## src/rtl/rx_tlp_trigger_pg.sv

```systemverilog
// Decides when full-size, partial "last" and page-close DMA-write TLP requests
// are issued, based on the committed RX ring write pointer and the host page offset.
module rx_tlp_trigger_pg #(
    parameter int AW      = 15,
    parameter int MAX_QW  = 16,
    parameter int PAGE_QW = 262144,
    parameter int HDR_QW  = 16,
    parameter int TW      = 16
) (
    input  logic                    clk,
    input  logic                    reset_n,
    input  logic [AW-1:0]           commited_wr_address,
    input  logic [TW-1:0]           timeout_value,
    input  logic                    huge_page_available,
    output logic                    trigger_tlp,
    input  logic                    trigger_tlp_ack,
    output logic                    send_last_tlp,
    output logic                    change_huge_page,
    input  logic                    change_huge_page_ack,
    output logic [$clog2(MAX_QW):0] qwords_to_send,
    output logic [AW-1:0]           commited_rd_address
);
    localparam int QW_W  = $clog2(MAX_QW) + 1;
    localparam int OFF_W = $clog2(PAGE_QW) + 1;
    localparam int CW    = ((AW > OFF_W) ? AW : OFF_W) + 1;

    typedef enum logic [2:0] {IDLE, FULL, LAST, CLOSE, SETTLE} state_t;

    state_t           state, state_n;
    logic [AW-1:0]    diff, rd, rd_n;
    logic [OFF_W-1:0] off, off_n, room;
    logic [TW-1:0]    tcnt;
    logic             trig_n, last_n, chg_n;
    logic [QW_W-1:0]  qw_n;
    logic [CW-1:0]    diff_w, room_w;
    logic             dirty, expired;

    assign room    = OFF_W'(PAGE_QW) - off;
    assign diff_w  = CW'(diff);
    assign room_w  = CW'(room);
    assign dirty   = (off != OFF_W'(HDR_QW));
    assign expired = (timeout_value != '0) && (tcnt >= timeout_value);

    assign commited_rd_address = rd;

    always_comb begin
        state_n = state;
        trig_n  = trigger_tlp;
        last_n  = send_last_tlp;
        chg_n   = change_huge_page;
        qw_n    = qwords_to_send;
        rd_n    = rd;
        off_n   = off;
        case (state)
            IDLE: begin
                if (huge_page_available) begin
                    if (diff_w >= CW'(MAX_QW)) begin
                        if (room_w >= CW'(MAX_QW)) begin
                            qw_n    = QW_W'(MAX_QW);
                            trig_n  = 1'b1;
                            state_n = FULL;
                        end else if (room != '0) begin
                            qw_n    = QW_W'(room);
                            last_n  = 1'b1;
                            state_n = LAST;
                        end else begin
                            chg_n   = 1'b1;
                            state_n = CLOSE;
                        end
                    end else if (expired) begin
                        if ((diff != '0) && (room != '0)) begin
                            qw_n    = (diff_w < room_w) ? QW_W'(diff) : QW_W'(room);
                            last_n  = 1'b1;
                            state_n = LAST;
                        end else if (dirty) begin
                            chg_n   = 1'b1;
                            state_n = CLOSE;
                        end
                    end
                end
            end
            FULL: begin
                if (trigger_tlp_ack) begin
                    trig_n  = 1'b0;
                    rd_n    = rd + AW'(MAX_QW);
                    off_n   = off + OFF_W'(MAX_QW);
                    state_n = SETTLE;
                end
            end
            LAST: begin
                if (change_huge_page_ack) begin
                    last_n  = 1'b0;
                    rd_n    = rd + AW'(qwords_to_send);
                    off_n   = OFF_W'(HDR_QW);
                    state_n = SETTLE;
                end
            end
            CLOSE: begin
                if (change_huge_page_ack) begin
                    chg_n   = 1'b0;
                    off_n   = OFF_W'(HDR_QW);
                    state_n = SETTLE;
                end
            end
            SETTLE:  state_n = IDLE;
            default: state_n = IDLE;
        endcase
    end

    // tcnt saturates so a long idle period cannot wrap back below the timeout
    always_ff @(posedge clk or negedge reset_n) begin
        if (!reset_n) begin
            state            <= IDLE;
            diff             <= '0;
            rd               <= '0;
            off              <= OFF_W'(HDR_QW);
            tcnt             <= '0;
            trigger_tlp      <= 1'b0;
            send_last_tlp    <= 1'b0;
            change_huge_page <= 1'b0;
            qwords_to_send   <= '0;
        end else begin
            state            <= state_n;
            diff             <= commited_wr_address - rd;
            rd               <= rd_n;
            off              <= off_n;
            trigger_tlp      <= trig_n;
            send_last_tlp    <= last_n;
            change_huge_page <= chg_n;
            qwords_to_send   <= qw_n;
            if (state != IDLE) begin
                tcnt <= '0;
            end else if (tcnt != '1) begin
                tcnt <= tcnt + TW'(1);
            end
        end
    end

endmodule

```

## config.mk

```make
export PLATFORM = asap7
export DESIGN_NAME = rx_tlp_trigger_pg
export DESIGN_NICKNAME = d
export VERILOG_FILES = /design/src/rtl/rx_tlp_trigger_pg.sv
export SDC_FILE = /design/constraint.sdc
export NUM_CORES = 1
export LEC_CHECK = 0
export ABC_AREA = 1
export BUFFER_PORTS_ARGS = -buffer_cell BUFx2_ASAP7_75t_R
export CORE_MARGIN = 1.5
export CORE_UTILIZATION = 45
export CORNER = BC
export CTS_CLUSTER_SIZE = 24
export DETAILED_ROUTE_END_ITERATION = 7
export HOLD_SLACK_MARGIN = 15.0
export PLACE_DENSITY = 0.68
export SETUP_SLACK_MARGIN = 40.0
export SLEW_MARGIN = 20
export SYNTH_ARGS = -nofsm -noshare
export SYNTH_HDL_FRONTEND = slang
export SYNTH_SLANG_ARGS = --single-unit
```

## constraint.sdc

```tcl
# times in ps, capacitances in fF
create_clock -name clk -period 269 [get_ports clk]
set_input_delay 40.35 -clock clk [delete_from_list [all_inputs] [get_ports clk]]
set_output_delay 40.35 -clock clk [all_outputs]
set_load 1 [all_outputs]
```

==> results of run 1 <==
final timing paths:
check,startpoint,end,cells after the start
hold reg to reg,qwords_to_send[3],qwords_to_send[3],1
setup / recovery,qwords_to_send[0],commited_rd_address[10],11
max in group asynchronous,reset_n,off[8],4
setup reg to reg,qwords_to_send[0],commited_rd_address[10],11
min in group asynchronous,reset_n,commited_rd_address[5],3
hold / removal,huge_page_available,state[0],4
per-layer routing:
metal / global-route usage, % / up-vias
M7: 0 / -
M6: 0 / 0
M5: 2.30 / 0
M4: 1.98 / 39
M3: 14.9 / 236
M2: 15.5 / 2948
M1: - / 2104
registers in the layout, summed over array words and instances (netlist names):
name                 flops
change_huge_page         1
commited_rd_address     15
diff                    15
off                     15
qwords_to_send           5
send_last_tlp            1
state                    3
tcnt                    16
trigger_tlp              1
Yosys cell counts (6+ instances only):
cell         count
AOI21x1         25
OAI21x1         35
AND4x1           9
MAJx2            6
AO21x1          28
NAND2x1         61
BUFx2            6
AND2x2          23
XNOR2x2         15
NOR2x1          54
INVx1           96
AND3x1          27
OA21x2          21
DFFASRHQNx1     72
XOR2x2          34
where the power goes:
part	switching [mW]	internal (mW)	total, mW
clock	0.150	0.146	0.296
combinational	0.471	0.474	0.945
sequential	0.0927	0.470	0.563
critical path, cell delays in order, from the launching register on:
cell	delay (ps)
DFFASRHQNx1	46
NOR2x1	15
FAx1	23
FAx1	24
FAx1	29
NAND3x1	10
AND2x2	19
AND2x4	16
NAND2x2	11
NOR2x2	12
NAND2x1	14
XOR2x2	26
placed cells by master, fill, tap and decap left out, types with 15 or more instances in the layout:
cell,count
DFFASRHQNx1,72
OAI21x1,35
AND3x1,26
BUFx3,57
NAND2x1,57
NOR2x1,51
AO21x1,28
INVx1,91
OA21x2,21
TIEHIx1,72
XOR2x2,34
XNOR2x2,15
AOI21x1,25
BUFx2,64
AND2x2,20
final cells by class:
cell class                      count  share of cell area (%)
Multi-Input combinational cell    382                    46.2
Sequential cell                    72                    29.8
Timing Repair Buffer              122                    10.7
Inverter                           99                    4.87
Tie cell                           72                    3.44
Tap cell                           94                    2.99
Clock buffer                       12                    1.64
Clock inverter                      4                   0.335
cells by family after synthesis:
family	count (synthesis)	share of synthesized area, %
AO/OA/AOI/OAI	116	16.9
XOR/XNOR	49	10.6
adder cells (fa/ha/maj)	11	2.43
buffers and inverters	109	7.28
flip-flops	72	36.7
other	1	0.0588
AND/OR/NAND/NOR	206	26.0
per-stage QoR:
stage	TNS, ps	std cells	power, mW	hold slack (ps)	worst slack (ps)
global placement	0	798	1.43	38.2	5.49
floorplan	-13.9	635	1.28	14.6	-6.40
CTS	0	841	1.76	15.7	4.53
detailed placement	0	798	1.44	39.3	3.59
finish	0	857	1.80	17.3	7.20
global route	-6.72	857	1.87	16.6	-3.83
repair_timing:
item,in CTS,in global routing
pin swaps,19,13
endpoints found under the setup margin,33,32
gates resized for setup,5,8
endpoints found under the hold margin,23,0
hold buffers,6,0
setup buffers,21,16
==> qor.txt, run 1 <==
Status -> finished, final reports clean
Synthesis-to-layout area growth -> 23.1%
Area post-placement -> 85.5 um2
Period utilisation layout -> 97.3%
CP arrival -> 296 ps
RSZ-0062 raised after global routing -> true
Global Route Usage Sum -> 7.14%
Required @ worst endpoint -> 303 ps
Final hold violations -> 0
Die height -> 15.9 um
Largest net degree at the start of global routing -> 20
Synth top area share -> 36.7%
Count of cell types in the netlist -> 38
Die W -> 15.9 um
# nets final -> 799
M4 Routed Length -> 114 um
Worst-path clk slew -> 18 ps
Syn avg cell area -> 0.132 um2
CTS Buf Count -> 9
Max-slew violations -> 0
Crit end category -> flop
ANT nets after route -> 0
M3 wire len -> 735 um
CTS tree -> done
Clk_skew -> 2.67 ps
F_max -> 3.82 GHz
Setup crit start kind -> flop
I/O pin count -> 59
Max layer used -> M5
Share of cells above drive strength 1 -> 35.1%
Grt total ovfl -> 0
Seq/Total Area, Yosys -> 36.7%
Cells after Synth -> 564
Remaining DRCs -> 0
Slew headroom -> 74.6%
Routed length per placed instance -> 1.67 um
Multi-input logic area -> 42.3 um2
Clk sinks -> 72
Fin area -> 91.5 um2
Fill count -> 853
GPL Wtd Cong -> 0.538
Worst skew pair latency -> 48 ps
Slew @ Worst Pin -> 81.1 ps
# H-tree levels -> 3
Mapped Area -> 74.3 um2
FF+latch count, synth -> 72
Main flop type after synthesis -> DFFASRHQNx1
Tmin final -> 262 ps
DRT M2 WL -> 539 um
DRT iter0 DRCs -> 70
R2r setup slk -> 7 ps
Min-delay worst type -> in2reg
Final setup viols -> 0
Async SR Flop Fraction -> 100%
CTS Buffer Depth -> 2
Ys Warns -> 1
Clk root buf -> BUFx4
First-pass GRT wire length -> 2.31 mm
MaxCap Viol Count -> 0
DPL Wire Length -> 1.14 mm
Number of global-route vias before repair -> 5040
Fin util -> 56.4%
Routed wire length -> 1.43 mm
I/O Buffers -> 58
Num rows -> 47
Die area -> 251 um2
Inserted Diodes -> 0
CP max FO -> 4
Maximum VDD drop -> 4.75 mV
Leakage -> 53.7 nW
Total number of vias -> 5327
Setup CP Type -> reg2reg
Initial core utilization -> 45.8%
Drt pass-1 iters -> 3
Core ar. -> 162 um2
Pwr/cell area -> 19700 nW/um2
Yosys top cell by area -> DFFASRHQNx1
Register Area -> 27.3 um2
Top post-synthesis cells by area -> DFFASRHQNx1, XOR2x2, NAND2x1
Routed vias/inst -> 6.22
Note: power is estimated with default switching activity, not from simulation.
==> inputs of run 2 (changes only) <==
--- a/config.mk
+++ b/config.mk
@@ -14,5 +14,5 @@
 export DETAILED_ROUTE_END_ITERATION = 7
 export HOLD_SLACK_MARGIN = 15.0
-export PLACE_DENSITY = 0.68
+export PLACE_DENSITY = 0.71
 export SETUP_SLACK_MARGIN = 40.0
 export SLEW_MARGIN = 20
==> constraint.sdc (replaced) <==
# times in ps, capacitances in fF
create_clock -name clk -period 269 [get_ports clk]
set_input_delay 40.35 -clock clk [delete_from_list [all_inputs] [get_ports clk]]
set_output_delay 40.35 -clock clk [all_outputs]
set_load 5 [all_outputs]
==> qor.txt, run 2 (synthesized netlist as in run 1, its figures left out) <==
Status -> finished, final reports clean
Worst hold stages -> 4
Fill count -> 867
CTS Buf Count -> 9
Total number of vias -> 5262
Initial core utilization -> 45.8%
First-pass GRT wire length -> 2.29 mm
I/O Buffers -> 58
CTS tree -> done
CTS Buffer Depth -> 2
RR Startpoint -> qwords_to_send[0]
R2r setup slk -> 8 ps
Final setup viols -> 0
Max reg flops -> 16
Worst Hold Launch -> huge_page_available
M4 Routed Length -> 126 um
Most frequent cells in the layout -> INVx1, DFFASRHQNx1, TIEHIx1
Setup CP Type -> reg2reg
Fin area -> 91.6 um2
Worst-path clk slew -> 17 ps
Largest net degree at the start of global routing -> 27
Register Area -> 27.3 um2
ANT nets after route -> 0
Die height -> 15.9 um
Required @ worst endpoint -> 303 ps
Hold endpoint -> state[0]
Max-slew violations -> 0
CP arrival -> 295 ps
Tmin final -> 261 ps
DPL Wire Length -> 1.13 mm
Crit end category -> flop
Slew headroom -> 76.9%
Biggest register -> tcnt
DRT iter0 DRCs -> 105
Pwr/cell area -> 20000 nW/um2
Synthesis-to-layout area growth -> 23.3%
Core ar. -> 162 um2
RSZ-0062 raised after global routing -> true
# H-tree levels -> 3
MaxCap Viol Count -> 0
Clk sinks -> 72
DRT M2 WL -> 498 um
Die area -> 251 um2
Area post-placement -> 85.7 um2
Multi-input logic area -> 42.5 um2
Worst skew pair latency -> 47 ps
F_max -> 3.84 GHz
Final Non-Filler Cells -> 857
Setup crit start kind -> flop
Final hold violations -> 0
Grt total ovfl -> 0
M3 wire len -> 752 um
Maximum VDD drop -> 5.60 mV
# nets final -> 799
Num rows -> 47
R2R depth -> 11
Share of cells above drive strength 1 -> 35.6%
Crit Reg-Reg Endpoint -> commited_rd_address[10]
DP Cell Count -> 801
Routed vias/inst -> 6.14
Routed length per placed instance -> 1.64 um
Period utilisation layout -> 96.9%
Clk root buf -> BUFx4
CP max FO -> 3
Inserted Diodes -> 0
I/O pin count -> 59
Routed wire length -> 1.41 mm
GPL Wtd Cong -> 0.563
Number of global-route vias before repair -> 5109
Most common cell after layout, fill and taps aside -> INVx1
Die W -> 15.9 um
Drt pass-1 iters -> 3
Remaining DRCs -> 0
Clk_skew -> 2.49 ps
Global Route Usage Sum -> 7.05%
Min-delay worst type -> in2reg
Slew @ Worst Pin -> 73.8 ps
Leakage -> 53.7 nW
## run 2: worst max path at each step
stage                                 from                 endpoint  slack, ps  depth (start not counted)
CTS                      qwords_to_send[0]  commited_rd_address[10]          6                         11
global route             qwords_to_send[0]  commited_rd_address[10]       -0.1                         11
global placement    commited_rd_address[0]  commited_rd_address[10]         -3                         11
detailed placement  commited_rd_address[0]  commited_rd_address[10]         -6                         11
floorplan           commited_rd_address[1]  commited_rd_address[10]        -16                         11
finish                   qwords_to_send[0]  commited_rd_address[10]          8                         11
## run 2: layer usage
layer | part of all wire (%) | track usage, %
M4 | 9.0 | 2.17
M3 | 53 | 15.6
M6 | 0 | 0
M7 | 0 | 0
M5 | 1.9 | 1.74
M2 | 35 | 14.5
## run 2: stage by stage
stage	setup slack [ps]	hold slack, ps	power (mW)	TNS (ps)	utilization [%]
2_1_floorplan	-16.1	14.6	1.33	-56.1	-
3_3_place_gp	-3.07	38.2	1.49	-3.61	52.8
3_5_place_dp	-5.82	39.4	1.50	-7.39	52.8
4_1_cts	5.91	15.3	1.79	0	55.1
5_1_grt	-0.137	16.4	1.90	-0.137	56.4
6_report	8.29	18.1	1.84	0	56.4
## run 2: final cells by class
type	count	share of cell area, %
timing repair buffer	122	10.8
tie	72	3.44
multi-input combinational	382	46.4
sequential	72	29.8
tap	94	2.99
clock inverter	5	0.398
inverter	99	4.90
clock buffer	11	1.38
## run 2: timing repair
item,in CTS,in global routing
pin swaps,20,21
hold buffers,6,0
gates resized for setup,7,11
hold endpoints to repair,23,0
setup buffers,14,20
setup endpoints to repair,27,27
## run 2: where the power goes
part / internal, mW / switching [mW] / leakage [nW] / total [mW]
clock: 0.122 / 0.146 / 1.23 / 0.268
sequential: 0.470 / 0.0950 / 8.01 / 0.565
combinational: 0.486 / 0.518 / 44.4 / 1.00
total: 1.08 / 0.759 / 53.7 / 1.84
## run 2: critical path, cell delays in order, from the launching register on
cell,delay (ps)
DFFASRHQNx1,46
NOR2x1,14
FAx1,23
FAx1,24
FAx1,30
NAND3x1,10
AND2x2,20
AND2x4,16
NAND2x2,11
NOR2x2,11
NAND2x1,14
XOR2x2,26
==> inputs of run 3 (changes only) <==
- CTS_BUF_LIST: not set -> BUFx4_ASAP7_75t_R BUFx8_ASAP7_75t_R
- GPL_TIMING_DRIVEN: not set -> 0
==> qor.txt, run 3 (synthesized netlist as in run 1, its figures left out) <==
CTS Buffer Depth -> 2
RSZ-0062 raised after global routing -> true
Routed vias/inst -> 6.20
Die area -> 251 um2
DP Cell Count -> 786
Remaining DRCs -> 0
Final Non-Filler Cells -> 850
Total power -> 1.79 mW
Global Route Usage Sum -> 7.23%
Most frequent cells in the layout -> INVx1, DFFASRHQNx1, TIEHIx1
Crit-path cells -> NOR2x1 -> FAx1 -> FAx1 -> FAx1 -> NAND3x1 -> AND2x4 -> AND2x4 -> NAND2x2 -> NOR2x2 -> NAND2x1 -> XOR2x2
Initial core utilization -> 45.8%
Pre-CTS WS -> -23.8 ps
Die height -> 15.9 um
Drt pass-1 iters -> 4
Required @ worst endpoint -> 302 ps
Slowest cell on crit path -> DFFASRHQNx1
CTS Buf Count -> 9
Slew headroom -> 84.4%
Status -> finished, final reports clean
Inserted Diodes -> 0
Pwr/cell area -> 19500 nW/um2
Die W -> 15.9 um
Setup CP Type -> reg2reg
Leakage -> 54.9 nW
Number of global-route vias before repair -> 5155
Grt total ovfl -> 0
R2r setup slk -> 2 ps
Period utilisation layout -> 99.3%
MaxCap Viol Count -> 0
Tmin final -> 267 ps
CP arrival -> 300 ps
Crit end category -> flop
Synthesis-to-layout area growth -> 23.5%
Slew @ Worst Pin -> 50.0 ps
Max reg flops -> 16
Largest net degree at the start of global routing -> 73
Total number of vias -> 5269
Share of cells above drive strength 1 -> 34.7%
I/O Buffers -> 57
DRT iter0 DRCs -> 66
Max-slew violations -> 0
# nets final -> 794
F_max -> 3.74 GHz
Fill count -> 840
Core ar. -> 162 um2
Fin worst setup slack -> 1.93 ps
DPL Wire Length -> 1.11 mm
Final hold violations -> 0
Biggest register -> tcnt
Routed length per placed instance -> 1.68 um
Clk sinks -> 72
CP max FO -> 4
ANT nets after route -> 0
I/O pin count -> 59
First-pass GRT wire length -> 2.35 mm
Setup crit start kind -> flop
Cell mode on critical path -> FAx1
Worst skew pair latency -> 46 ps
Final setup viols -> 0
Clk root buf -> BUFx4
GPL Wtd Cong -> 0.568
Min-delay worst type -> in2reg
Maximum VDD drop -> 5.58 mV
Worst-path clk slew -> 16 ps
CTS tree -> done
Slowest Stage Delay on Critical Path -> 48 ps
Num rows -> 47
# H-tree levels -> 3
Clk_skew -> 2.62 ps
Routed wire length -> 1.43 mm
Most common cell after layout, fill and taps aside -> INVx1
## run 3: cell type report
class / count / area, um2 / share of cell area (%)
tie: 72 / 3.15 / 3.43
buffer: 10 / 1.02 / 1.11
sequential: 72 / 27.3 / 29.7
multi-input combinational: 382 / 42.3 / 46.0
tap: 94 / 2.74 / 2.99
clock inverter: 1 / 0.0583 / 0.0635
clock buffer: 13 / 1.40 / 1.52
timing repair buffer: 107 / 9.37 / 10.2
inverter: 99 / 4.49 / 4.89
## run 3: stage by stage
stage | area, um2 | util, % | hold WS, ps | setup TNS [ps]
final | 91.8 | 56.5 | 18.4 | 0
after global routing | 91.8 | 56.5 | 17.7 | -13.3
after CTS | 89.2 | 54.9 | 17.2 | 0
after detailed placement | 84.6 | 52.1 | 38.6 | -91.3
after global placement | 84.6 | 52.1 | 38.6 | -82.1
after floorplan | 77.7 | - | 14.6 | -56.1
## run 3: critical path, delay by kind of cell, from the launching register on
kind | cells | cell delay (ps)
xor+xnor | 1 | 26
fa+ha+maj | 3 | 79
flops | 1 | 48
simple gates | 7 | 98
## run 3: metal layers
layer  wire length, um  vias up  global-route usage, %
M1                   -     2092                      -
M3                 778      243                   16.5
M5                  33        0                   1.90
M4                 117       38                   2.23
M6                   0        0                      0
M7                   0        -                      0
M2                 499     2896                   14.2
## run 3: final timing paths
path,cells after the start,to,from
min in group asynchronous,4,off[13],reset_n
hold / removal,4,state[0],huge_page_available
max in group asynchronous,5,tcnt[11],reset_n
setup reg to reg,11,commited_rd_address[10],qwords_to_send[0]
hold reg to reg,1,qwords_to_send[3],qwords_to_send[3]
setup / recovery,11,commited_rd_address[10],qwords_to_send[0]
## run 3: where the power goes
group,leakage [nW],internal (mW),switching [mW]
clock network,1.10,0.124,0.128
registers,8.01,0.471,0.0866
logic,45.8,0.464,0.522
total,54.9,1.06,0.736
## run 3: repair_timing
| item | CTS | global route |
|---|---|---|
| hold endpoints to repair | 3 | 13 |
| pin swaps | 17 | 21 |
| gates resized for setup | 8 | 16 |
| gates cloned | 0 | 0 |
| hold buffers | 3 | 3 |
| setup buffers | 30 | 12 |
| endpoints found under the setup margin | 35 | 38 |
